File: src/rtl/mem_arbiter.sv
// mem_arbiter -- shares one single-port, fixed-latency SRAM between the IF
// stage (read-only instruction fetch) and the MEM stage (load/store).
//
// Each access is granted in IDLE, runs for WAIT_CYCLES clocks in BUSY with the
// SRAM pins held stable, and ends with a one-cycle ready pulse in DONE. MEM has
// fixed priority over IF. freeze stalls the pipeline while any request waits.
//
// Optional feature: define MEM_ARB_PERF_EN to build a saturating freeze-cycle
// counter on stall_cycles; without it stall_cycles is tied to zero.
//
// Ports:
//   clk, rst                   rising-edge clock, synchronous active-high reset
//   if_req/if_addr             fetch request (level, held until if_ready)
//   if_ready/if_rdata          fetch done pulse / fetched word
//   mem_req/mem_we/mem_addr/mem_wdata  data request, 1 = store
//   mem_ready/mem_rdata        data done pulse / load data
//   freeze                     pipeline hold, combinational
//   sram_addr/sram_wdata/sram_we/sram_oe/sram_rdata  external SRAM pins
//   stall_cycles               freeze-cycle counter (MEM_ARB_PERF_EN)

module mem_arbiter #(
    parameter int DATA_W      = 32,
    parameter int ADDR_W      = 17,
    parameter int WAIT_CYCLES = 4    // legal range >= 1
) (
    input  logic              clk,
    input  logic              rst,
    input  logic              if_req,
    input  logic [ADDR_W-1:0] if_addr,
    output logic              if_ready,
    output logic [DATA_W-1:0] if_rdata,
    input  logic              mem_req,
    input  logic              mem_we,
    input  logic [ADDR_W-1:0] mem_addr,
    input  logic [DATA_W-1:0] mem_wdata,
    output logic              mem_ready,
    output logic [DATA_W-1:0] mem_rdata,
    output logic              freeze,
    output logic [ADDR_W-1:0] sram_addr,
    output logic [DATA_W-1:0] sram_wdata,
    output logic              sram_we,
    output logic              sram_oe,
    input  logic [DATA_W-1:0] sram_rdata,
    output logic [31:0]       stall_cycles
);

    // Counter counts WAIT_CYCLES-1 down to 0; keep it at least one bit wide.
    localparam int               CNT_W    = (WAIT_CYCLES > 1) ? $clog2(WAIT_CYCLES) : 1;
    localparam logic [CNT_W-1:0] CNT_LOAD = CNT_W'(WAIT_CYCLES - 1);

    typedef enum logic [1:0] {IDLE, BUSY, DONE} state_t;
    typedef enum logic [1:0] {GNT_NONE, GNT_IF, GNT_MEM} grant_t;

    state_t           state;
    grant_t           grant;
    logic [CNT_W-1:0] cnt;

    // A request stays "outstanding" until the cycle its ready pulse is seen,
    // so the pipeline resumes in the same cycle it consumes the data.
    assign freeze = (if_req & ~if_ready) | (mem_req & ~mem_ready);

    // NOTE: all state and outputs update with non-blocking assignments so every
    // branch below reads the pre-edge values (e.g. sram_we as the latched we).
    always_ff @(posedge clk) begin
        if (rst) begin
            state      <= IDLE;
            grant      <= GNT_NONE;
            cnt        <= '0;
            sram_addr  <= '0;
            sram_wdata <= '0;
            sram_we    <= 1'b0;
            sram_oe    <= 1'b0;
            if_ready   <= 1'b0;
            mem_ready  <= 1'b0;
            // NOTE: the rdata holding registers are ordinary flops, not a RAM,
            // so they are cleared with everything else.
            if_rdata   <= '0;
            mem_rdata  <= '0;
        end else begin
            case (state)
                IDLE: begin
                    // Operands are latched here and held for the whole access,
                    // so requester changes during BUSY have no effect.
                    if (mem_req) begin
                        grant      <= GNT_MEM;
                        sram_addr  <= mem_addr;
                        sram_wdata <= mem_wdata;
                        sram_we    <= mem_we;
                        sram_oe    <= ~mem_we;
                        cnt        <= CNT_LOAD;
                        state      <= BUSY;
                    end else if (if_req) begin
                        grant      <= GNT_IF;
                        sram_addr  <= if_addr;
                        sram_wdata <= '0;
                        sram_we    <= 1'b0;
                        sram_oe    <= 1'b1;
                        cnt        <= CNT_LOAD;
                        state      <= BUSY;
                    end
                end

                BUSY: begin
                    if (cnt != '0) begin
                        cnt <= cnt - CNT_W'(1);
                    end else begin
                        // Last BUSY cycle: read data is valid on the pins now.
                        if (!sram_we) begin
                            if (grant == GNT_MEM) begin
                                mem_rdata <= sram_rdata;
                            end else if (grant == GNT_IF) begin
                                if_rdata <= sram_rdata;
                            end
                        end
                        sram_we   <= 1'b0;
                        sram_oe   <= 1'b0;
                        if_ready  <= (grant == GNT_IF);
                        mem_ready <= (grant == GNT_MEM);
                        state     <= DONE;
                    end
                end

                DONE: begin
                    // Ready pulses even if the requester withdrew (flush).
                    if_ready  <= 1'b0;
                    mem_ready <= 1'b0;
                    grant     <= GNT_NONE;
                    state     <= IDLE;
                end

                default: begin
                    state <= IDLE;
                end
            endcase
        end
    end

`ifdef MEM_ARB_PERF_EN
    // Saturating count of clock edges on which the pipeline was frozen.
    always_ff @(posedge clk) begin
        if (rst) begin
            stall_cycles <= '0;
        end else if (freeze && (stall_cycles != 32'hFFFF_FFFF)) begin
            stall_cycles <= stall_cycles + 32'd1;
        end
    end
`else
    assign stall_cycles = 32'd0;
`endif

endmodule

File: config.mk
export PLATFORM = asap7
export DESIGN_NAME = mem_arbiter
export DESIGN_NICKNAME = d
export VERILOG_FILES = /design/src/rtl/mem_arbiter.sv
export SDC_FILE = /design/constraint.sdc
export NUM_CORES = 1
export LEC_CHECK = 0
export BUFFER_PORTS_ARGS = -buffer_cell BUFx2_ASAP7_75t_R
export CAP_MARGIN = 20
export CORE_ASPECT_RATIO = 0.75
export CORE_UTILIZATION = 27
export CORNER = TC
export CTS_BUF_LIST = BUFx8_ASAP7_75t_R
export DETAILED_ROUTE_END_ITERATION = 12
export HOLD_SLACK_MARGIN = 5.0
export PLACE_DENSITY = 0.53
export SLEW_MARGIN = 10
export SYNTH_ARGS = -nofsm -noshare
export SYNTH_HDL_FRONTEND = slang
export SYNTH_SLANG_ARGS = --single-unit
File: constraint.sdc
# times in ps, capacitances in fF
create_clock -name clk -period 420 [get_ports clk]
set_input_delay 42 -clock clk [delete_from_list [all_inputs] [get_ports clk]]
set_output_delay 42 -clock clk [all_outputs]
set_load 10 [all_outputs]
==> results.json, run 1 <==
{
  "io_pins": 253,
  "clk_pin_slew_ps": 16,
  "slew_viol_final": 0,
  "grt_usage_pct": 6.757,
  "async_flop_share_pct": 0,
  "cts_tree": "built",
  "synth-seq-area-share_pct": 45.56,
  "period_needed_ps": 329.4,
  "power.leakage_nw": 92.10,
  "powerDensity_nw_per_um2": 9768,
  "die_y_um": 16.79,
  "vias": 6074,
  "clk_latency_ps": 62,
  "cts_max_level": 4,
  "cts_resized": 0,
  "row_count": 54,
  "tightest_slew_ps": 146.5,
  "start_kind": "flip-flop",
  "synth_ff_type": "DFFHQNx1",
  "die_w_um": 21.72,
  "final_cell_area_sq_um": 98.39,
  "syn_inst": 628,
  "grt_max_degree": 81,
  "utilization_pct": 34.33,
  "required_ps": 475,
  "finalPower_mw": 0.9610,
  "status": "finished, final reports clean",
  "drt-initial-drc-count": 172,
  "crit_arrival_ps": 385,
  "wirelength_um": 2051,
  "core_sq_um": 286.6,
  "use_m3_pct": 11.39,
  "dr.pass1.iters": 3,
  "hold_viol": 0,
  "yosys_warnings": 1,
  "die_area_sq_um": 364.6,
  "drive_above_1_share_pct": 46.31,
  "ant_nets": 0,
  "post-route-period-util_pct": 78.44,
  "drv_cap": 0,
  "regArea_sq_um": 35.87,
  "gp_congestion": 0.5327,
  "setup_viol": 0,
  "end_kind": "flip-flop",
  "overflow": 0,
  "n_fill_cell": 1418,
  "rsz0062_at_grt": "no",
  "hp-class": "input pin to flip-flop",
  "path_cells": "INVx3 > AND4x1 > BUFx3 > NAND2x2 > OA211x2",
  "layout.cells.most_common": "BUFx2",
  "grt_use_m4_pct": 3.596,
  "syn_area_sq_um": 78.73,
  "most-common-layout-cells": "BUFx2, INVx1, DFFHQNx1",
  "cts_sinks": 123,
  "slowest_delay_ps": 81,
  "fin_worst_skew_ps": 3.376,
  "antenna_cells": 0,
  "path_max_fanout": 32,
  "synth-seq-cells": 123,
  "cts_root_buf": "BUFx8",
  "grt_use_m2_pct": 15.53,
  "relSlewSlack_pct": 54.22,
  "hpwl_um": 1414,
  "drc": 0,
  "portBuffers": 220,
  "crit_path_top_delay_cell": "DFFHQNx1",
  "cts-buffers-inserted": 17,
  "first_global_vias": 5804,
  "place_area_sq_um": 93.63,
  "final_net_count": 930,
  "busiest_layer": "M2",
  "clk_path_buf_depth": 2,
  "grt_pass1_wl_um": 3093,
  "vias_per_cell": 6.407,
  "tns_ps": 0,
  "critical_path_class": "flip-flop to flip-flop",
  "start_util_pct": 27.47,
  "multi_input_area_sq_um": 30.02,
  "avgSynthCellArea_sq_um": 0.1254,
  "wire_per_inst_um": 2.164,
  "area_growth_pct": 24.96,
  "peakVddDrop_mv": 2.077,
  "fmax_mhz": 3035,
  "ys_types": 24
}
cell usage after synthesis, types with 5 or more instances:
master,count,share of area [%]
OA211x2,82,12
OA21x2,5,0.65
AOI211x1,17,3.8
BUFx2,70,6.5
AND2x2,36,4.0
BUFx6f,8,1.5
DFFHQNx1,123,46
NAND2x1,21,2.3
AO32x1,32,4.7
OR3x1,5,0.56
INVx1,139,7.7
AO21x1,65,7.2
power breakdown:
group | leakage [nW] | switching, mW | internal [mW]
Clock | 6.16 | 0.134 | 0.197
Combinational | 58.6 | 0.164 | 0.0749
Sequential | 27.3 | 0.0103 | 0.381
Total | 92.1 | 0.309 | 0.652
metrics by stage:
step                hold WS, ps  setup WS, ps  instances
floorplan                 37.69         179.3        659
global placement          58.09         98.72        915
detailed placement        57.81         94.14        915
CTS                       5.179         89.88        947
global route              7.957         75.66        948
finish                    12.38         90.55        948
flip-flops by register name (all words and copies together), names as in the netlist:
register	count
cnt	2
grant	2
if_rdata	32
if_ready	1
mem_rdata	32
mem_ready	1
sram_addr	17
sram_oe	1
sram_wdata	32
sram_we	1
state	2
kinds of logic (layout without fill, tap and decap cells):
group / Yosys count / in the layout / synth area share (%)
flops: 123 / 123 / 45.56
simple gates: 72 / 72 / 8.241
other cells: 1 / 32 / 0.05556
compound gates: 210 / 210 / 29.89
buf+inv: 222 / 403 / 16.26
worst max-delay path, delay by kind of cell, from the launching register on:
kind                   cells  cell delay [ps]
and+or+nand+nor            2              109
DFF                        1               81
buffers and inverters      2               69
AOI/OAI and AO/OA          1               55
worst paths after layout:
path                                      from            end  slack, ps  depth (start not counted)
worst max register to register        state[0]  mem_rdata[22]         91                          5
worst min register to register    sram_addr[0]   sram_addr[0]         58                          1
worst max-delay path                  state[0]  mem_rdata[22]         91                          5
worst min-delay path            sram_rdata[30]   if_rdata[30]         12                          2
timing repair:
| action | in CTS | in global routing |
|---|---|---|
| endpoints found under the hold margin | 0 | 1 |
| hold buffers | 0 | 1 |
| setup buffers | 0 | 0 |
per-layer routing:
layer | wire, um | vias up
M4 | 193 | 174
M7 | 0 | -
M2 | 885 | 3090
M6 | 0 | 0
M3 | 837 | 387
M1 | - | 2423
M5 | 135 | 0
area by class of cell:
type / instances / share of cell area [%]
tie: 32 / 1.423
tap: 108 / 3.201
sequential: 123 / 36.46
clock buffer: 24 / 4.268
clock inverter: 8 / 0.4890
multi-input combinational: 282 / 30.51
inverter: 140 / 6.269
timing repair buffer: 231 / 17.38
Power figures use the tool's default switching activity.
==> run 2: changes to the inputs <==
Settings changed: ABC_AREA set to 1, PLACE_DENSITY 0.53 to 0.51.
Clock period 420 ps to 310 ps, I/O delays scaled along.
==> run 2 against run 1 <==
Total power grew 40%. Synthesized cell count grew 15%. Clock skew increased by 0.86 ps. Critical path type unchanged. Critical endpoint is now if_rdata[29]. Largest cell class is now multi-input combinational cells. Largest power group unchanged.
==> results.json, run 2 <==
{
  "status": "finished, final reports clean",
  "n_fill_cell": 1722,
  "rsz0062_at_grt": "no",
  "io_pins": 253,
  "tns_ps": 0,
  "fin_worst_skew_ps": 4.241,
  "period_needed_ps": 280.5,
  "vias_per_cell": 6.032,
  "yosys.area.top_type": "DFFHQNx1",
  "power.leakage_nw": 106.6,
  "dr.pass1.iters": 4,
  "grt_usage_pct": 6.501,
  "wirelength_um": 2319,
  "relSlewSlack_pct": 52.70,
  "ant_nets": 0,
  "cts_tree": "built",
  "synthTopCellsByArea": "DFFHQNx1, NAND3x1, AOI21x1, OAI21x1, NOR2x1",
  "cts_sinks": 123,
  "hold_viol": 0,
  "layout.cells.most_common": "BUFx2",
  "grt_pass1_wl_um": 3526,
  "required_ps": 366,
  "place_area_sq_um": 110.6,
  "die_area_sq_um": 433.4,
  "whs_ps": 9.151,
  "final_net_count": 1140,
  "area_growth_pct": 28.69,
  "die_y_um": 18.28,
  "fin_cells": 1170,
  "syn_inst": 725,
  "synth_common_cells": "DFFHQNx1, INVx1, NOR2x1",
  "path_max_fanout": 64,
  "final_cell_area_sq_um": 122.8,
  "critical_path_class": "flip-flop to flip-flop",
  "post-route-period-util_pct": 90.47,
  "synth_top_area_share_pct": 37.59,
  "hp-class": "input pin to flip-flop",
  "cts_max_level": 4,
  "utilization_pct": 35.01,
  "yosysMostFrequentCell": "DFFHQNx1",
  "row_count": 60,
  "most-common-layout-cells": "BUFx2, DFFHQNx1, INVx1",
  "gp_congestion": 0.5223,
  "grt_max_degree": 65,
  "avgSynthCellArea_sq_um": 0.1316,
  "hpwl_um": 1647,
  "clk_path_buf_depth": 2,
  "clk_pin_slew_ps": 16,
  "drv_cap": 0,
  "drc": 0,
  "top_regs": "if_rdata (32), mem_rdata (32), sram_wdata (32)",
  "yosys_warnings": 1,
  "peakVddDrop_mv": 3.268,
  "powerDensity_nw_per_um2": 10980,
  "end_kind": "flip-flop",
  "cts_resized": 0,
  "fmax_mhz": 3566,
  "synth-seq-area-share_pct": 37.59,
  "first_global_vias": 6820,
  "setup_viol": 0,
  "portBuffers": 220,
  "vias": 7058,
  "slew_viol_final": 0,
  "crit_arrival_ps": 336,
  "async_flop_share_pct": 0,
  "drive_above_1_share_pct": 39.43,
  "ys_types": 26,
  "antenna_cells": 0,
  "clk_latency_ps": 64,
  "drt-initial-drc-count": 96,
  "start_util_pct": 27.20,
  "tightest_slew_ps": 151.4,
  "synth_ff_type": "DFFHQNx1",
  "cts-buffers-inserted": 17,
  "core_sq_um": 350.8,
  "overflow": 0,
  "syn_area_sq_um": 95.43,
  "die_w_um": 23.71,
  "place_inst": 1028,
  "cts_root_buf": "BUFx8",
  "start_kind": "flip-flop",
  "synth-seq-cells": 123,
  "wire_per_inst_um": 1.982
}
==> run 2: cell types whose count changed after synthesis, sizes merged, moves of 15 or more <==
cell | previous run | this run
AO32 | 32 | 0
OAI21 | 4 | 65
AOI211 | 17 | 1
NOR2 | 2 | 77
INV | 140 | 125
AND2 | 37 | 20
NAND3 | 0 | 66
AO21 | 65 | 35
AOI22 | 0 | 32
AOI21 | 4 | 69
OA211 | 82 | 0
==> run 2: worst max-delay path: stages (launching register included) <==
cell and delay [ps]:
DFFHQNx1 76, INVx2 18, NAND2x1 15, NOR2x1 24
BUFx24 37, NAND3x1 42, AOI21x1 14
==> run 2: kinds of logic (layout without fill, tap and decap cells) <==
group | count (synthesis) | after routing | synth area share (%)
AOI/OAI and AO/OA | 203 | 203 | 24.80
buffers and inverters | 212 | 506 | 14.74
DFF | 123 | 123 | 37.59
other | 1 | 32 | 0.04584
and+or+nand+nor | 186 | 186 | 22.83
==> run 2: power by group <==
part / switching, mW / total [mW] / internal (mW)
clock: 0.210 / 0.416 / 0.206
sequential: 0.0137 / 0.523 / 0.509
combinational: 0.291 / 0.409 / 0.118
==> run 2: cell type report <==
class | count | area (sq um) | share of cell area, %
tie | 32 | 1.400 | 1.140
timing repair buffer | 349 | 26.80 | 21.82
tap | 120 | 3.499 | 2.849
clock inverter | 15 | 1.225 | 0.9973
sequential | 123 | 35.87 | 29.21
clock buffer | 17 | 2.974 | 2.422
inverter | 125 | 5.599 | 4.559
multi-input combinational | 389 | 45.45 | 37.01
==> run 2: stage by stage <==
| step | total power [mW] | setup WS (ps) |
|---|---|---|
| floorplan | 0.8747 | 90.02 |
| global route | 1.394 | 10.36 |
| global placement | 0.9283 | 58.36 |
| detailed placement | 0.9283 | 55.02 |
| CTS | 1.366 | 56.52 |
| finish | 1.348 | 29.54 |
==> run 2: what timing repair did <==
item	4_1_cts	5_1_grt
setup buffers	0	0
hold endpoints to repair	108	3
hold buffers	107	3
==> run 2: final timing paths <==
| check | start | end | slack [ps] | depth (start not counted) |
|---|---|---|---|---|
| worst min-delay path | if_addr[11] | sram_addr[11] | 9 | 4 |
| worst min register to register | cnt[0] | cnt[0] | 60 | 1 |
| worst max-delay path | state[0] | if_rdata[29] | 30 | 6 |
| worst max register to register | state[0] | if_rdata[29] | 30 | 6 |
==> run 2: routing by layer <==
metal,vias up,track usage [%],routed length [um]
M6,0,0,0
M7,-,0,0
M4,177,3.403,202
M1,2869,-,-
M3,342,11.28,997
M5,0,2.892,144
M2,3670,14.70,974
==> run 3: changes to the inputs <==
Settings changed: GPL_TIMING_DRIVEN set to 0.
==> run 3 against run 2 <==
Setup slack improved by 42 ps. Critical endpoint is now mem_rdata[7]. Register-to-register slack improved by 42 ps. Largest power group unchanged. Maximum frequency rose by 17%. Wire length rose by 9.1%. Largest cell class unchanged. Cell count rose by 5.4%. Global-route usage rose by 0.65 points.
==> results.json, run 3 (synthesized netlist as in run 2, its figures left out) <==
{
  "status": "finished, final reports clean",
  "die_area_sq_um": 433.4,
  "cp_num_buf_inv": 2,
  "drt-initial-drc-count": 81,
  "wl_m2_um": 1094,
  "io_pins": 253,
  "crit_path_top_delay_cell": "DFFHQNx1",
  "wl_m4_um": 194,
  "rsz0062_at_grt": "no",
  "top_layer_used": "M5",
  "cts_hold_buf": 101,
  "r2r-start": "state[1]",
  "slowest_delay_ps": 70,
  "critical_path_class": "flip-flop to flip-flop",
  "drc": 0,
  "cts_setup_buffers": 0,
  "relSlewSlack_pct": 74.59,
  "cts_tree": "built",
  "ant_nets": 0,
  "top_regs": "if_rdata (32), mem_rdata (32), sram_wdata (32)",
  "grt_usage_pct": 7.148,
  "power.net_switching_mw": 0.5151,
  "drv_cap": 0,
  "drive_above_1_share_pct": 42.68,
  "most-common-layout-cells": "BUFx2, DFFHQNx1, INVx1",
  "critPathLaunch": "state[1]",
  "vias_per_cell": 5.969,
  "wirelength_um": 2531,
  "area_growth_pct": 34.24,
  "post-route-period-util_pct": 77.04,
  "clk_path_buf_depth": 2,
  "grt_pass1_wl_um": 3837,
  "hpwl_um": 1929,
  "powerDensity_nw_per_um2": 10740,
  "first_global_vias": 7206,
  "cts_max_level": 4,
  "period_needed_ps": 238.8,
  "end_kind": "flip-flop",
  "power.leakage_nw": 116.0,
  "cts_root_buf": "BUFx8",
  "peakVddDrop_mv": 3.327,
  "start_kind": "flip-flop",
  "antenna_cells": 0,
  "gp_congestion": 0.5267,
  "regArea_sq_um": 35.87,
  "slew_viol_final": 0,
  "whs_ps": 7.954,
  "m3RoutedLength_um": 1089,
  "crit_arrival_ps": 286,
  "clk_pin_slew_ps": 15,
  "hp-class": "input pin to flip-flop",
  "die_w_um": 23.71,
  "wire_per_inst_um": 2.053,
  "tightest_slew_ps": 81.30,
  "start_util_pct": 27.20,
  "cts_sinks": 123,
  "final_net_count": 1203,
  "sequentialPowerShare_pct": 38.0,
  "clkPwrFrac_pct": 29.7,
  "multi_input_area_sq_um": 45.45,
  "clk_latency_ps": 63,
  "regToRegSetupSlack_ps": 71,
  "die_y_um": 18.28,
  "cts_resized": 0,
  "row_count": 60,
  "cpLargestDelayFamily": "buffers and inverters",
  "core_sq_um": 350.8,
  "layout.cells.most_common": "BUFx2",
  "path_cells": "INVx2 > NOR2x2 > NAND2x2 > BUFx2 > OAI21x1 > AOI21x1",
  "pwr-share-comb_pct": 32.3,
  "fmax_mhz": 4187,
  "cts-buffers-inserted": 17,
  "setup_viol": 0,
  "fin_worst_skew_ps": 3.719,
  "min_from": "if_addr[15]",
  "grt_max_degree": 17,
  "dr.pass1.iters": 3,
  "p_sw_share_pct": 37.43,
  "required_ps": 358,
  "tns_ps": 0,
  "hold_viol": 0,
  "path_max_fanout": 10,
  "overflow": 0,
  "vias": 7360,
  "portBuffers": 219,
  "n_fill_cell": 1770,
  "p_int_mw": 0.8612
}
==> run 3: per-layer routing <==
metal | track usage (%) | up-vias
M4 | 3.197 | 184
M7 | 0 | -
M2 | 16.84 | 3804
M5 | 2.947 | 0
M6 | 0 | 0
M3 | 12.42 | 377
M1 | - | 2995
==> run 3: tightest hold or removal path: stages <==
cell	delay (ps)
BUFx2	15
AO21x1	19
NOR2x1	9
NOR2x1	10
==> run 3: path summary, 6_finish.rpt <==
check | cells after the start | end
max reg2reg | 6 | mem_rdata[7]
max | 6 | mem_rdata[7]
min | 4 | sram_addr[15]
min reg2reg | 1 | cnt[0]
==> run 3: area by class of cell <==
class                           instances  share of cell area (%)
Clock inverter                         14                  0.7626
Inverter                              125                   4.371
Tap cell                              120                   2.732
Sequential cell                       123                   28.00
Multi-Input combinational cell        389                   35.48
Timing Repair Buffer                  325                   18.50
Buffer                                 87                   6.613
Tie cell                               32                   1.093
Clock buffer                           18                   2.458
==> run 3: metrics by stage <==
stage,utilization (%),worst slack (ps),power [mW],area [sq um],cells
6_report,36.52,71.18,1.376,128.1,1233
5_1_grt,36.52,60.82,1.422,128.1,1233
4_1_cts,36.41,71.11,1.389,127.7,1228
3_5_place_dp,33.14,71.19,0.9625,116.2,1095
3_3_place_gp,33.14,71.79,0.9625,116.2,1095
2_1_floorplan,-,90.02,0.8747,96.78,756
==> run 3: power groups by stage <==
stage	Combinational (mW)	Clock, mW	Sequential, mW
after floorplan	0.338	0	0.537
after global placement	0.424	0	0.538
after detailed placement	0.424	0	0.538
after CTS	0.446	0.419	0.523
after global routing	0.463	0.436	0.523
final	0.444	0.409	0.523
